File: config.mk
export PLATFORM = ihp-sg13g2
export DESIGN_NAME = mem_bus_arbiter
export DESIGN_NICKNAME = d
export VERILOG_FILES = /design/src/rtl/mem_bus_arbiter.sv
export SDC_FILE = /design/constraint.sdc
export NUM_CORES = 1
export LEC_CHECK = 0
export BUFFER_PORTS_ARGS = -buffer_cell sg13g2_buf_2
export CORE_ASPECT_RATIO = 0.75
export CORE_MARGIN = 24
export CORE_UTILIZATION = 40
export DETAILED_ROUTE_END_ITERATION = 7
export GPL_TIMING_DRIVEN = 0
export PLACE_DENSITY_LB_ADDON = 0.08
export SYNTH_ARGS = -nofsm -noshare
export SYNTH_HDL_FRONTEND = slang
export SYNTH_SLANG_ARGS = --single-unit
File: constraint.sdc
create_clock -name clk -period 1.15 [get_ports clk]
set_clock_uncertainty 0.2 [all_clocks]
set_input_delay 0.0575 -clock clk [delete_from_list [all_inputs] [get_ports clk]]
set_output_delay 0.0575 -clock clk [all_outputs]
set_load 0.03 [all_outputs]
File: src/rtl/mem_bus_arbiter.sv
// Shares one SRAM-like bus between the MIPS fetch port and data port (data has priority).
// Optional misalignment trap enabled by defining MEM_ARB_ALIGN_CHECK_EN.
`timescale 1ns/1ps
module mem_bus_arbiter #(
  parameter logic [1:0] INST_SIZE = 2'b10
) (
  input  logic        clk,
  input  logic        rst,
  input  logic        inst_req,
  input  logic [31:0] inst_addr,
  output logic [31:0] inst_rdata,
  output logic        inst_ok,
  input  logic        data_req,
  input  logic        data_wr,
  input  logic [1:0]  data_size,
  input  logic [3:0]  data_sel,
  input  logic [31:0] data_addr,
  input  logic [31:0] data_wdata,
  output logic [31:0] data_rdata,
  output logic        data_ok,
  output logic        addr_err,
  output logic        stall,
  output logic        bus_req,
  output logic        bus_wr,
  output logic [1:0]  bus_size,
  output logic [3:0]  bus_wstrb,
  output logic [31:0] bus_addr,
  output logic [31:0] bus_wdata,
  input  logic        bus_addr_ok,
  input  logic [31:0] bus_rdata,
  input  logic        bus_data_ok,
  output logic [1:0]  o_dbg_state
);

  // Handshakes: a requester holds req and its fields stable until its one-cycle ok
  // pulse; the address phase completes on bus_req & bus_addr_ok, the data phase on
  // bus_data_ok (which may coincide with bus_addr_ok).
  localparam logic [1:0] S_IDLE = 2'd0;
  localparam logic [1:0] S_ADDR = 2'd1;
  localparam logic [1:0] S_DATA = 2'd2;
  localparam logic [1:0] S_RESP = 2'd3;

  logic [1:0]  r_state;
  logic        r_gnt_data;
  logic        r_bus_req;
  logic        r_bus_wr;
  logic [1:0]  r_bus_size;
  logic [3:0]  r_bus_wstrb;
  logic [31:0] r_bus_addr;
  logic [31:0] r_bus_wdata;
  logic [31:0] r_inst_rdata;
  logic [31:0] r_data_rdata;
  logic        r_inst_ok;
  logic        r_data_ok;

  logic w_grant_data;
  logic w_grant_inst;
  logic w_misalign;
  logic w_issue_data;
  logic w_capture;
  logic w_trap;

`ifdef MEM_ARB_ALIGN_CHECK_EN
  logic r_addr_err;

  assign w_misalign = ((data_size == 2'b10) && (data_addr[1:0] != 2'b00)) ||
                      ((data_size == 2'b01) && data_addr[0]);

  always_ff @(posedge clk) begin
    if (rst) begin
      r_addr_err <= 1'b0;
    end else begin
      r_addr_err <= w_trap;
    end
  end

  assign addr_err = r_addr_err;
`else
  assign w_misalign = 1'b0;
  assign addr_err   = 1'b0;
`endif

  assign w_grant_data = (r_state == S_IDLE) && data_req;
  assign w_grant_inst = (r_state == S_IDLE) && !data_req && inst_req;
  assign w_issue_data = w_grant_data && !w_misalign;
  assign w_trap       = w_grant_data && w_misalign;
  assign w_capture    = ((r_state == S_ADDR) && bus_addr_ok && bus_data_ok) ||
                        ((r_state == S_DATA) && bus_data_ok);

  always_ff @(posedge clk) begin
    if (rst) begin
      r_state    <= S_IDLE;
      r_gnt_data <= 1'b0;
    end else begin
      case (r_state)
        S_IDLE: begin
          if (w_grant_data) begin
            r_gnt_data <= 1'b1;
            r_state    <= w_misalign ? S_RESP : S_ADDR;
          end else if (w_grant_inst) begin
            r_gnt_data <= 1'b0;
            r_state    <= S_ADDR;
          end
        end
        S_ADDR: begin
          if (bus_addr_ok) begin
            r_state <= bus_data_ok ? S_RESP : S_DATA;
          end
        end
        S_DATA: begin
          if (bus_data_ok) begin
            r_state <= S_RESP;
          end
        end
        S_RESP:  r_state <= S_IDLE;
        default: r_state <= S_IDLE;
      endcase
    end
  end

  // Bus fields are latched once at grant and stay put until the next grant.
  always_ff @(posedge clk) begin
    if (rst) begin
      r_bus_req   <= 1'b0;
      r_bus_wr    <= 1'b0;
      r_bus_size  <= 2'b00;
      r_bus_wstrb <= 4'b0000;
      r_bus_addr  <= 32'h0;
      r_bus_wdata <= 32'h0;
    end else if (w_issue_data) begin
      r_bus_req   <= 1'b1;
      r_bus_wr    <= data_wr;
      r_bus_size  <= data_size;
      r_bus_wstrb <= data_wr ? data_sel : 4'b0000;
      r_bus_addr  <= data_addr;
      r_bus_wdata <= data_wdata;
    end else if (w_grant_inst) begin
      r_bus_req   <= 1'b1;
      r_bus_wr    <= 1'b0;
      r_bus_size  <= INST_SIZE;
      r_bus_wstrb <= 4'b0000;
      r_bus_addr  <= inst_addr;
      r_bus_wdata <= 32'h0;
    end else if ((r_state == S_ADDR) && bus_addr_ok) begin
      r_bus_req <= 1'b0;
    end
  end

  always_ff @(posedge clk) begin
    if (rst) begin
      r_inst_ok    <= 1'b0;
      r_data_ok    <= 1'b0;
      r_inst_rdata <= 32'h0;
      r_data_rdata <= 32'h0;
    end else begin
      r_inst_ok <= w_capture && !r_gnt_data;
      r_data_ok <= (w_capture && r_gnt_data) || w_trap;
      if (w_capture) begin
        if (r_gnt_data) begin
          r_data_rdata <= bus_rdata;
        end else begin
          r_inst_rdata <= bus_rdata;
        end
      end else if (w_trap) begin
        r_data_rdata <= 32'h0;
      end
    end
  end

  assign stall = (inst_req && !r_inst_ok) || (data_req && !r_data_ok);

  assign inst_rdata  = r_inst_rdata;
  assign inst_ok     = r_inst_ok;
  assign data_rdata  = r_data_rdata;
  assign data_ok     = r_data_ok;
  assign bus_req     = r_bus_req;
  assign bus_wr      = r_bus_wr;
  assign bus_size    = r_bus_size;
  assign bus_wstrb   = r_bus_wstrb;
  assign bus_addr    = r_bus_addr;
  assign bus_wdata   = r_bus_wdata;
  assign o_dbg_state = r_state;

endmodule

File: ihp-sg13g2_excerpts/config.mk
# From ihp-sg13g2/config.mk (excerpt)
# A value set with ?= is a default, which the design's own settings replace.
export DONT_USE_CELLS += \
sg13g2_lgcp_1 \
sg13g2_sighold \
sg13g2_slgcp_1 \
sg13g2_dfrbp_2
export MIN_ROUTING_LAYER    ?= Metal2
export MAX_ROUTING_LAYER    ?= Metal5
File: ihp-sg13g2_excerpts/tech.lef
# From ihp-sg13g2/lef/sg13g2_tech.lef (excerpt)
LAYER Metal1
  TYPE ROUTING ;
  DIRECTION HORIZONTAL ;
  PITCH 0.42 ;
  WIDTH 0.16 ;
END Metal1
LAYER Metal2
  TYPE ROUTING ;
  DIRECTION VERTICAL ;
  PITCH 0.48 ;
  WIDTH 0.20 ;
END Metal2
LAYER Metal3
  TYPE ROUTING ;
  DIRECTION HORIZONTAL ;
  PITCH 0.42 ;
  WIDTH 0.20 ;
END Metal3
LAYER Metal4
  TYPE ROUTING ;
  DIRECTION VERTICAL ;
  PITCH 0.48 ;
  WIDTH 0.20 ;
END Metal4
LAYER Metal5
  TYPE ROUTING ;
  DIRECTION HORIZONTAL ;
  PITCH 0.42 ;
  WIDTH 0.20 ;
END Metal5
# From ihp-sg13g2/lef/sg13g2_stdcell.lef (excerpt)
SITE CoreSite
  CLASS CORE ;
  SIZE 0.48 BY 3.78 ;
END CoreSite
File: ihp-sg13g2_excerpts/setRC.tcl
# From ihp-sg13g2/setRC.tcl (excerpt)
# kohm/um and pF/um, for estimates until the routed wires are extracted.
set_layer_rc -layer Metal2 -resistance 2.53519E-03 -capacitance 1.69121E-04
set_layer_rc -layer Metal3 -resistance 1.54329E-03 -capacitance 1.82832E-04
set_layer_rc -layer Metal4 -resistance 6.31424E-04 -capacitance 1.66454E-04
set_layer_rc -layer Metal5 -resistance 6.84051E-04 -capacitance 8.57431E-05
set_wire_rc -signal -resistance 2.07259E-03 -capacitance 1.73072E-04
set_wire_rc -clock -resistance 2.48603E-03 -capacitance 1.44812E-04
File: ihp-sg13g2_excerpts/cells.lib
/* An excerpt, not the whole library; the values are those that the flow read. It holds, for a
   selection of cell families, the type with the most total area after synthesis of run 1. Some
   cells of the worst setup path after synthesis of run 1 are included. Delay tables are given for
   some arcs of that path. Further tables are examples, with their first few index points only.
   Other cells, attributes and tables are omitted. */
/* ihp-sg13g2/lib/sg13g2_stdcell_typ_1p20V_25C.lib */
library (sg13g2_stdcell_typ_1p20V_25C) {
  delay_model : table_lookup;
  capacitive_load_unit (1,pf);
  leakage_power_unit : "1pW";
  time_unit : "1ns";
  voltage_unit : "1V";
  input_threshold_pct_fall : 50;
  input_threshold_pct_rise : 50;
  nom_temperature : 25;
  nom_voltage : 1.2;
  output_threshold_pct_fall : 50;
  output_threshold_pct_rise : 50;
  slew_lower_threshold_pct_fall : 20;
  slew_lower_threshold_pct_rise : 20;
  slew_upper_threshold_pct_fall : 80;
  slew_upper_threshold_pct_rise : 80;
  operating_conditions (sg13g2_stdcell_typ_1p20V_25C) {
    process : 1;
    temperature : 25;
    voltage : 1.2;
  }
  lu_table_template (TIMING_DELAY_7x7ds1) {
    variable_1 : input_net_transition;
    variable_2 : total_output_net_capacitance;
  }
  power_lut_template (passive_POWER_7x1ds1) {
    variable_1 : input_transition_time;
  }
  cell (sg13g2_a21oi_2) {
    area : 14.5152;
    cell_leakage_power : 228.946;
    pin (Y) {
      direction : "output";
      function : "!((A1*A2)+B1)";
      timing () {
        related_pin : "A2";
        timing_sense : negative_unate;
        timing_type : combinational;
        cell_rise (TIMING_DELAY_7x7ds1) {
          index_1 ("0.0186, 0.0966, 0.174, 0.3294, 0.6408, 1.263, 2.5074");
          index_2 ("0.001, 0.0468, 0.078, 0.1296, 0.216, 0.36, 0.6");
          values ( \
            "0.0509954, 0.185723, 0.276053, 0.425305, 0.674506, 1.09062, 1.78287", \
            "0.0785486, 0.218856, 0.309313, 0.458601, 0.708429, 1.12431, 1.81796", \
            "0.0945351, 0.246691, 0.338073, 0.487466, 0.737381, 1.15398, 1.84574", \
            "0.115043, 0.29586, 0.39299, 0.545452, 0.796008, 1.21197, 1.90491", \
            "0.139365, 0.374467, 0.487033, 0.653668, 0.913164, 1.33236, 2.02566", \
            "0.166534, 0.485578, 0.62723, 0.82579, 1.11708, 1.55978, 2.26214", \
            "0.203125, 0.633946, 0.824522, 1.08217, 1.43557, 1.9471, 2.70491" \
          );
        }
      }
    }
    pin (A1) {
      direction : "input";
      capacitance : 0.00581304;
    }
    pin (A2) {
      direction : "input";
      capacitance : 0.00608028;
    }
    pin (B1) {
      direction : "input";
      capacitance : 0.00564011;
    }
  }
  cell (sg13g2_buf_4) {
    area : 14.5152;
    pin (X) {
      direction : "output";
      function : "A";
      timing () {
        related_pin : "A";
        timing_sense : positive_unate;
        timing_type : combinational;
        cell_rise (TIMING_DELAY_7x7ds1) {
          index_1 ("0.0186, 0.0966, 0.174, 0.3294, 0.6408, 1.263, 2.5074");
          index_2 ("0.001, 0.0936, 0.156, 0.2592, 0.432, 0.72, 1.2");
          values ( \
            "0.0708627, 0.146472, 0.190494, 0.262318, 0.382614, 0.582578, 0.915767", \
            "0.112562, 0.189354, 0.233147, 0.305124, 0.425221, 0.625319, 0.958699", \
            "0.142069, 0.221334, 0.264958, 0.336668, 0.456993, 0.657009, 0.989728", \
            "0.186016, 0.270647, 0.313167, 0.384914, 0.504516, 0.704125, 1.03711", \
            "0.250398, 0.343617, 0.387176, 0.458528, 0.576566, 0.774763, 1.10751", \
            "0.343592, 0.452729, 0.497676, 0.567669, 0.685707, 0.882699, 1.21466", \
            "0.476174, 0.609273, 0.659483, 0.731131, 0.84833, 1.04444, 1.3752" \
          );
        }
      }
    }
    pin (A) {
      direction : "input";
      capacitance : 0.00370215;
    }
  }
  cell (sg13g2_dfrbpq_1) {
    area : 48.9888;
    cell_leakage_power : 510.516;
    pin (Q) {
      direction : "output";
      function : "IQ";
    }
    pin (CLK) {
      direction : "input";
      capacitance : 0.00276968;
      internal_power () {
        rise_power (passive_POWER_7x1ds1) {
          index_1 ("0.0186, 0.0966");
          values ( \
            "0.0110468, 0.0106605" \
          );
        }
      }
    }
    pin (D) {
      direction : "input";
      capacitance : 0.00141962;
    }
    pin (RESET_B) {
      direction : "input";
      capacitance : 0.00508666;
    }
    ff (IQ,IQN) {
      clear : "RESET_B'";
      clocked_on : "CLK";
      next_state : "D";
    }
  }
  cell (sg13g2_nand2_1) {
    area : 7.2576;
    pin (Y) {
      direction : "output";
      function : "!(A*B)";
      timing () {
        related_pin : "B";
        timing_sense : negative_unate;
        timing_type : combinational;
        cell_fall (TIMING_DELAY_7x7ds1) {
          index_1 ("0.0186, 0.0966, 0.174, 0.3294, 0.6408, 1.263, 2.5074");
          index_2 ("0.001, 0.0234, 0.039, 0.0648, 0.108, 0.18, 0.3");
          values ( \
            "0.0350609, 0.128175, 0.191859, 0.297118, 0.473446, 0.766725, 1.25585", \
            "0.0596944, 0.16506, 0.229528, 0.335047, 0.5114, 0.805367, 1.2942", \
            "0.0739712, 0.196359, 0.264002, 0.370969, 0.547623, 0.84148, 1.33094", \
            "0.0923331, 0.247586, 0.323694, 0.43819, 0.618674, 0.913244, 1.40263", \
            "0.116725, 0.327295, 0.421046, 0.55329, 0.750662, 1.05624, 1.54838", \
            "0.151386, 0.445147, 0.56843, 0.735453, 0.970356, 1.31214, 1.83084", \
            "0.202186, 0.606791, 0.781096, 1.00635, 1.30755, 1.72415, 2.31785" \
          );
        }
      }
    }
    pin (A) {
      direction : "input";
      capacitance : 0.00288593;
    }
    pin (B) {
      direction : "input";
      capacitance : 0.00297812;
    }
  }
  cell (sg13g2_nand2_2) {
    area : 10.8864;
    cell_leakage_power : 160.595;
    pin (Y) {
      direction : "output";
      function : "!(A*B)";
    }
    pin (A) {
      direction : "input";
      capacitance : 0.00559162;
    }
    pin (B) {
      direction : "input";
      capacitance : 0.00571313;
    }
  }
  cell (sg13g2_o21ai_1) {
    area : 9.072;
    cell_leakage_power : 126.64;
    pin (Y) {
      direction : "output";
      function : "!((A1+A2)*B1)";
    }
    pin (A1) {
      direction : "input";
      capacitance : 0.00337155;
    }
    pin (A2) {
      direction : "input";
      capacitance : 0.0033406;
    }
    pin (B1) {
      direction : "input";
      capacitance : 0.00320963;
    }
  }
}
# The excerpt's cells in the synthesized netlist of run 1
[synth_cell_usage] cell="dfrbpq_1" count=141 area_um2=6907.4
[synth_cell_usage] cell="a21oi_2" count=62 area_um2=899.9
[synth_cell_usage] cell="nand2_2" count=60 area_um2=653.2
[synth_cell_usage] cell="o21ai_1" count=65 area_um2=589.7
[synth_cell_usage] cell="nand2_1" count=71 area_um2=515.3
[synth_cell_usage] cell="buf_4" count=4 area_um2=58.1
[synth_cell_usage] cell="other types (20)" count=259 area_um2=2664.0
[synth_cell_usage] cell="total" count=662 area_um2=12287.5

# Cell delays on the worst setup path before layout of run 1
# No wires, ideal clock.
[synth_path_start] kind="reg2reg" launch_clock_arrival_ns=0.0000
[synth_arcs] cell="dfrbpq_1" pins="CLK -> Q" edge_in_out="rise -> rise" in_slew_ns=0.0000 fanout=5 output_load_pF=0.0468 arc_delay_ns=0.2775
[synth_arcs] cell="nand3b_1" pins="A_N -> Y" edge_in_out="rise -> rise" in_slew_ns=0.1969 fanout=1 output_load_pF=0.0039 arc_delay_ns=0.1224
[synth_arcs] cell="buf_4" pins="A -> X" edge_in_out="rise -> rise" in_slew_ns=0.0584 fanout=6 output_load_pF=0.0230 arc_delay_ns=0.1103
[synth_arcs] cell="a21o_1" pins="A1 -> X" edge_in_out="rise -> rise" in_slew_ns=0.0415 fanout=1 output_load_pF=0.0087 arc_delay_ns=0.1156
[synth_arcs] cell="buf_8" pins="A -> X" edge_in_out="rise -> rise" in_slew_ns=0.0508 fanout=6 output_load_pF=0.0354 arc_delay_ns=0.0850
[synth_arcs] cell="buf_8" pins="A -> X" edge_in_out="rise -> rise" in_slew_ns=0.0324 fanout=10 output_load_pF=0.0310 arc_delay_ns=0.0743
[synth_arcs] cell="nand2_1" pins="B -> Y" edge_in_out="rise -> fall" in_slew_ns=0.0294 fanout=1 output_load_pF=0.0060 arc_delay_ns=0.0596
[synth_arcs] cell="a21oi_2" pins="A2 -> Y" edge_in_out="fall -> rise" in_slew_ns=0.0670 fanout=1 output_load_pF=0.0014 arc_delay_ns=0.0693
[synth_path_end] arrival_time_ns=0.9141 required_time_ns=0.8217 setup_slack_ns=-0.0924

==> results of run 1 <==
[state kept, by name, summed over array words and instances (netlist names), 2 cells and up]
register and count:
bus_addr 32, bus_wdata 32, data_rdata 32, inst_rdata 32
bus_wstrb 4, bus_size 2, o_dbg_state 2
[per-layer routing]
| layer | vias to the layer above | global-route usage, % | share of wire [%] |
|---|---|---|---|
| Metal4 | 0 | 0.201 | 2.6 |
| Metal5 | - | 0 | 0 |
| Metal2 | 3349 | 25.9 | 55 |
| Metal3 | 163 | 16.7 | 43 |
| Metal1 | 3671 | - | - |
[worst max-delay path by stage]
stage               cells past startpoint  slack [ns]      startpoint        endpoint
CTS                                     8       -0.06  o_dbg_state[1]  data_rdata[20]
global route                            8       -0.18  o_dbg_state[1]   bus_wdata[19]
floorplan                               7       -0.01  o_dbg_state[1]  data_rdata[10]
detailed placement                     10       -0.77  o_dbg_state[1]   bus_wdata[26]
global placement                        6       -0.09  o_dbg_state[1]   inst_rdata[1]
finish                                  8       -0.10  o_dbg_state[1]   bus_wdata[10]
[synthesized netlist by cell type, drive strengths merged]
master | instances | area share (%)
and3 | 1 | 0.10
a21o | 2 | 0.21
nand2 | 131 | 9.5
tielo | 1 | 0.059
nor3 | 30 | 2.2
and2 | 1 | 0.074
nand3b | 1 | 0.10
o21ai | 65 | 4.8
a22oi | 37 | 3.3
dfrbpq | 141 | 56
tiehi | 1 | 0.059
a221oi | 1 | 0.12
a21oi | 77 | 8.4
nand2b | 5 | 0.41
nor2b | 61 | 4.5
nor2 | 43 | 2.6
buf | 59 | 7.1
inv | 5 | 0.22
[final cells by class]
class	instances	area [sq um]	area share [%]
plain buffers	55	1300	5.69
flip-flops and latches	141	6910	30.3
tie cells	142	1030	4.52
inverters	5	27.2	0.119
clock inverters	13	70.8	0.311
multi-input cells	455	4730	20.8
clock buffers	49	1500	6.60
repair buffers	538	7210	31.7
[kinds of logic after synthesis]
logic type / count (synthesis) / synth area share (%)
AND/OR/NAND/NOR: 273 / 19.5
AO/OA/AOI/OAI: 182 / 16.8
flip-flops: 141 / 56.2
buffers and inverters: 64 / 7.32
other: 2 / 0.118
[critical path, stage by stage (launching register included)]
cell and delay [ns]:
dfrbpq_2 0.19, nor2_2 0.09, buf_8 0.10, and2_2 0.13, buf_16 0.09, buf_16 0.07, buf_16 0.07, a22oi_1 0.08
nor2_1 0.11
[report_power, final]
group	switching [mW]	internal, mW	total [mW]
sequential	0.105	7.00	7.10
clock	1.83	4.15	5.99
combinational	1.16	1.40	2.56
total	3.10	12.6	15.7
[metrics by stage]
stage | utilization, % | instance area, sq um | TNS [ns] | hold slack [ns]
after floorplan | - | 13300 | -0.827 | -0.0446
after global placement | 53.2 | 15800 | -3.89 | 0.0289
after detailed placement | 54.5 | 16200 | -51.33 | 0.0309
after CTS | 74.3 | 22100 | -3.76 | 0.00885
after global routing | 76.5 | 22800 | -11.82 | 0.0267
final | 76.5 | 22800 | -5.19 | 0.00876
[what timing repair did]
item / in CTS / in global routing
pin swaps: 73 / 57
setup buffers: 33 / 20
gates resized for setup: 171 / 54
hold buffers: 154 / 0
endpoints found under the hold margin: 139 / 0
setup endpoints to repair: 135 / 139
==> impl_metrics.toml, run 1 <==
[timing]
finalHoldViolCount = 0
rsz0062_at_grt = "yes"
drv_slew = 0
worstMarginPinSlew_ns = 0.285
setup_violations = 129
slew_headroom_pct = 88.6
final.min_clock_period_ns = 1.25
timing.fmax_mhz = 799
drv_fanout = 1
period_share_pct = 109
fin_ws_ns = -0.101

[floorplan]
tap-cell-count = 0
rows = 39
die_height_um = 200
die_width_um = 250
dieArea_sq_mm = 0.0500
start_util_pct = 41.3
core_sq_mm = 0.0298
io_pins = 283

[routing]
drt_wl_total_mm = 41.6
drt-vias-per-instance = 5.14
wl_metal4_mm = 1.08
vias = 7183
ant_nets = 0
drc = 0
drtPass1Iterations = 5
drt-wirelength-per-cell_um = 29.8
wl_metal3_mm = 17.8
drt-initial-drc-count = 414
wl_metal2_mm = 22.8

[synthesis]
syn_area_sq_mm = 0.0123
synth_seq_area_share_pct = 56.2
netlist_instances = 662
syn_avg_cell_area_sq_um = 18.6
ys_warn_count = 1
synth_cell_types = 26
synth_seq_cells = 141

[cells_and_area]
layout_commonest_cell = "buf_2"
diodes = 0
area_delta_synth_final_pct = 85.4
drive_gt1_share_pct = 44.4
fillers = 1159
stdcell_count = 1398
fin_nets = 1528
layout_common_cells = "buf_2 (298), dlygate4sd3_1 (154), tiehi (141)"

[power]
ir_drop_uv = 20100
power_mw = 15.7
p_per_area_mw_per_mm2 = 687
p_leak_nw = 710

[global_routing]
track_usage_pct = 10.5
grt_pass1_wl_mm = 58.3
grt.overflow.total = 0
antenna_found_initial = 0
grt_max_degree = 17
grt_pass1_vias = 7501

[worst_hold_path]
min_path_type = "input pin to register"
hold_depth = 6
min_to = "bus_addr[22]"
hp-start = "inst_req"

[placed_design]
port_buffers = 280
place.gp.congestion = 0.568
preCtsSetupSlack_ns = -0.766
placedCellCount = 1134
hpwl_mm = 28.8

[critical_path]
crit_required_ns = 1.18
endpoint_kind = "register"
reg2regPathDepth = 8
cp_max_fo = 8
worstPathArrival_ns = 1.28
reg2reg_from = "o_dbg_state[1]"
critPathKind = "register to register"
r2r-end = "bus_wdata[10]"
start_kind = "register"
r2r_setup_slack_ns = -0.10

[cts]
ctsRootBufferMaster = "buf_8"
insertion_delay_ns = 0.37
cts-htree-levels = 5
cts_tree = "done"
clockBufferDepth = 3
cts_made_buffers = 49
cts.sinks = 141
clk_pin_slew_ns = 0.03

[job]
maxCapViolCount = 0

[outcome]
status = "finished, violations left"
violations = "max-fanout violations, negative setup slack"
Note: power is estimated with default switching activity, not from simulation.
==> inputs of run 2 (changes only) <==
- SETUP_SLACK_MARGIN: default -> 0.3
==> impl_metrics.toml, run 2 (same netlist as run 1, synthesis figures left out) <==
[floorplan]
tap-cell-count = 0
core_sq_mm = 0.0298
dieArea_sq_mm = 0.0500
die_height_um = 200
die_width_um = 250
start_util_pct = 41.3
io_pins = 283
rows = 39

[timing]
final.min_clock_period_ns = 1.43
finalHoldViolCount = 13
period_share_pct = 125
fin_ws_ns = -0.283
timing.fmax_mhz = 698
rsz0062_at_grt = "yes"
slew_headroom_pct = 88.0
drv_fanout = 1
drv_slew = 0
hold_slack_ns = -0.0369
setup_violations = 141
worstMarginPinSlew_ns = 0.302

[routing]
drt-initial-drc-count = 918
drt-vias-per-instance = 5.67
drtPass1Iterations = 5
drt_wl_total_mm = 54.4
drc = 0
drt-wirelength-per-cell_um = 35.1
vias = 8792
ant_nets = 0

[critical_path]
critPathKind = "register to register"
startpoint = "o_dbg_state[1]"
r2r_setup_slack_ns = -0.28
endpoint_kind = "register"
cp_max_fo = 8
reg2reg_from = "o_dbg_state[1]"
start_kind = "register"
worstPathArrival_ns = 1.47
r2r-end = "bus_wstrb[0]"
reg2regPathDepth = 10
crit_required_ns = 1.19

[cts]
ctsRootBufferMaster = "buf_8"
cts_tree = "done"
cts.sinks = 141
clk_pin_slew_ns = 0.03
cts-htree-levels = 5
clockBufferDepth = 3
insertion_delay_ns = 0.37
cts_made_buffers = 49

[cells_and_area]
final_util_pct = 88.0
layout_commonest_cell = "buf_1"
diodes = 0
finalInstanceArea_sq_mm = 0.0262
stdcell_count = 1550
fin_nets = 1680
layout_common_cells = "buf_1 (221), buf_8 (195), buf_2 (161)"
drive_gt1_share_pct = 49.8
area_delta_synth_final_pct = 113

[placed_design]
postPlaceCellArea_sq_mm = 0.0168
hpwl_mm = 29.0
place.gp.congestion = 0.561
placedCellCount = 1134
port_buffers = 280

[power]
p_per_area_mw_per_mm2 = 635
power_mw = 16.7
ir_drop_uv = 9070
p_leak_nw = 625

[global_routing]
grt_pass1_wl_mm = 67.9
antenna_found_initial = 0
grt.overflow.total = 0
grt_pass1_vias = 8336
grt_max_degree = 17
track_usage_pct = 12.3

[outcome]
violations = "negative hold slack, max-fanout violations, negative setup slack"
status = "finished, violations left"

[job]
maxCapViolCount = 0

[worst_hold_path]
min_path_type = "input pin to register"
hp-start = "rst"
hold_depth = 4
min_to = "data_rdata[29]"
-- run 2: cell count changes in the layout (fill, tap and decap cells not counted), sizes merged --
cell,previous run,this run
dlygate4sd3,154,143
buf,488,651
-- run 2: worst max-delay path by stage --
stage / end / slack [ns]
2_1_floorplan: data_rdata[10] / -0.006
3_5_place_dp: bus_wdata[26] / -0.94
3_3_place_gp: inst_rdata[6] / -0.08
6_report: bus_wstrb[0] / -0.28
4_1_cts: bus_wdata[6] / -0.12
5_1_grt: bus_wstrb[0] / -0.29
-- run 2: cell type report --
| cell class | count | area, sq um |
|---|---|---|
| clock buffer | 49 | 1500 |
| fill | 775 | 3570 |
| multi-input combinational | 455 | 4760 |
| clock inverter | 13 | 70.8 |
| tie | 142 | 1030 |
| sequential | 141 | 7160 |
| inverter | 5 | 27.2 |
| timing repair buffer | 686 | 10300 |
| buffer | 59 | 1410 |
-- run 2: through the flow --
stage          worst slack (ns)  hold WS (ns)  TNS (ns)
2_1_floorplan          -0.00595       -0.0434    -0.331
6_report                 -0.283       -0.0369    -18.42
4_1_cts                  -0.117        -0.113     -4.55
5_1_grt                  -0.291       -0.0302    -24.70
3_3_place_gp            -0.0805        0.0419     -4.05
3_5_place_dp             -0.943        0.0432    -61.05
-- run 2: timing repair --
item | CTS | global route
pin swaps | 68 | 26
endpoints found under the hold margin | 138 | 14
setup buffers | 123 | 88
hold buffers | 142 | 1
resized for setup | 546 | 32
endpoints found under the setup margin | 281 | 282
-- run 2: critical path: stages, from the launching register on --
cell,delay (ns)
dfrbpq_2,0.20
nor2_2,0.07
buf_8,0.09
buf_16,0.07
nand2b_1,0.10
buf_8,0.12
buf_8,0.08
buf_16,0.07
buf_16,0.08
a22oi_1,0.14
nor2_1,0.10
-- run 2: metal layers --
layer | global-route usage, % | wire [um] | up-vias | share of wire (%)
Metal1 | - | - | 3972 | -
Metal2 | 31.9 | 28800 | 4240 | 53
Metal3 | 18.1 | 21000 | 564 | 39
Metal4 | 0.804 | 4570 | 16 | 8.4
Metal5 | 0 | 38 | - | 0.070
-- run 2: report_power, final --
| part | switching, mW | internal (mW) |
|---|---|---|
| clock | 1.99 | 4.16 |
| combinational | 1.39 | 1.88 |
| sequential | 0.165 | 7.08 |
==> inputs of run 3 (changes only) <==
- CORE_ASPECT_RATIO: 0.75 -> 0.5
- SLEW_MARGIN: default -> 10
==> impl_metrics.toml, run 3 (same netlist as run 1, synthesis figures left out) <==
[outcome]
status = "finished, violations left"
violations = "negative hold slack, max-fanout violations, negative setup slack"

[global_routing]
grt.overflow.total = 0
grt_max_degree = 17
antenna_found_initial = 0
grt_pass1_vias = 8294
track_usage_pct = 12.0
grt_pass1_wl_mm = 67.9

[routing]
wl_metal3_mm = 16.6
drc = 0
wl_metal4_mm = 6.00
wl_metal2_mm = 30.6
drt-initial-drc-count = 870
vias = 8908
drt-wirelength-per-cell_um = 34.6
drt-vias-per-instance = 5.78
top_layer_used = "Metal5"
drtPass1Iterations = 5
ant_nets = 0
drt_wl_total_mm = 53.3

[cells_and_area]
fillers = 810
stdcell_count = 1541
layout_common_cells = "buf_1 (212), buf_8 (201), buf_2 (157)"
area_delta_synth_final_pct = 112
fin_nets = 1671
layout_commonest_cell = "buf_1"
drive_gt1_share_pct = 50.1
final_util_pct = 87.2
diodes = 0

[floorplan]
rows = 32
tap-cell-count = 0
dieArea_sq_mm = 0.0509
die_height_um = 172
core_sq_mm = 0.0300
io_pins = 283
die_width_um = 296
start_util_pct = 41.0

[power]
p_leak_nw = 635
power_frac_comb_pct = 19.5
pwr-share-seq_pct = 43.4
p_switching_mw = 3.54
ir_drop_uv = 11800
clkPwrFrac_pct = 37.1
swShare_pct = 21.3
p_per_area_mw_per_mm2 = 638
internal-power_mw = 13.1

[critical_path]
r2r_setup_slack_ns = -0.27
worstPathArrival_ns = 1.46
cp_max_fo = 8
crit_required_ns = 1.18
endpoint_kind = "register"
reg2reg_from = "o_dbg_state[0]"
reg2regPathDepth = 10
critPathKind = "register to register"
r2r-end = "bus_wdata[12]"
start_kind = "register"

[timing]
rsz0062_at_grt = "yes"
final.min_clock_period_ns = 1.42
timing.fmax_mhz = 702
setup_violations = 139
worstMarginPinSlew_ns = 0.291
fin_ws_ns = -0.274
hold_slack_ns = -0.0344
slew_headroom_pct = 88.4
drv_fanout = 1
finalHoldViolCount = 8
drv_slew = 0
period_share_pct = 124

[cts]
cts.sinks = 141
hold_buffers = 144
clk_pin_slew_ns = 0.03
insertion_delay_ns = 0.37
cts_made_buffers = 49
ctsRootBufferMaster = "buf_8"
cts_tree = "done"
clockBufferDepth = 3
cts-htree-levels = 5

[placed_design]
preCtsSetupSlack_ns = -0.775
port_buffers = 280
hpwl_mm = 27.5
placedCellCount = 1134
place.gp.congestion = 0.587

[worst_hold_path]
min_to = "data_rdata[16]"
hp-start = "rst"
hold_depth = 4
min_path_type = "input pin to register"

[job]
maxCapViolCount = 0
run 3: changes by cell type in the layout (fill, tap and decap cells not counted), moves of 3 or more:
cell / before / now
buf_1: 221 / 212
buf_16: 68 / 64
buf_2: 161 / 157
buf_8: 195 / 201
nand2_1: 7 / 10
nand2_2: 124 / 121
nor2b_1: 60 / 55
nor2b_2: 1 / 6
run 3: how the worst max path moves through the flow:
stage                    from              to  cells past startpoint
6_report       o_dbg_state[0]   bus_wdata[12]                     10
5_1_grt        o_dbg_state[0]   bus_wdata[12]                     10
4_1_cts        o_dbg_state[0]   bus_wdata[23]                     10
3_5_place_dp   o_dbg_state[0]   bus_wdata[23]                     10
3_3_place_gp   o_dbg_state[1]  data_rdata[11]                      6
2_1_floorplan  o_dbg_state[1]  data_rdata[10]                      7
run 3: timing repair:
action	CTS	global route
hold endpoints to repair	141	9
pin swaps	74	17
endpoints found under the setup margin	281	282
gates resized for setup	547	28
setup buffers	131	70
run 3: critical path, cell delays in order, from the launching register on:
cell and delay, ns:
dfrbpq_2 0.19, nor2_2 0.08, buf_8 0.09, buf_16 0.07, and2_1 0.12, buf_8 0.10
buf_16 0.08, buf_16 0.07, buf_16 0.07, a22oi_1 0.10, nor2_2 0.13
run 3: routing by layer:
layer / up-vias / track usage (%)
Metal5: - / 0
Metal4: 9 / 1.51
Metal3: 648 / 13.6
Metal2: 4304 / 36.0
Metal1: 3947 / -
run 3: cell type report:
type | count | area (sq um) | share of cell area, %
repair buffers | 677 | 10200 | 39.0
flip-flops and latches | 141 | 7160 | 27.4
multi-input cells | 455 | 4760 | 18.2
clock buffers | 49 | 1500 | 5.76
plain buffers | 59 | 1380 | 5.27
tie cells | 142 | 1030 | 3.95
clock inverters | 13 | 70.8 | 0.271
inverters | 5 | 27.2 | 0.104
run 3: power groups by stage:
stage | clock network [mW] | logic, mW | registers [mW]
2_1_floorplan | 0 | 0.798 | 7.39
6_report | 6.18 | 3.25 | 7.24
3_5_place_dp | 0 | 1.69 | 7.15
5_1_grt | 6.45 | 3.39 | 7.25
3_3_place_gp | 0 | 1.62 | 7.14
4_1_cts | 6.08 | 2.89 | 7.21
run 3: per-stage QoR:
stage	cell area (sq um)	setup TNS (ns)	total power, mW
5_1_grt	26100	-28.18	17.1
3_3_place_gp	16400	-3.60	8.76
6_report	26100	-23.03	16.7
3_5_place_dp	16800	-55.86	8.84
4_1_cts	25400	-8.08	16.2
2_1_floorplan	13900	-0.331	8.18
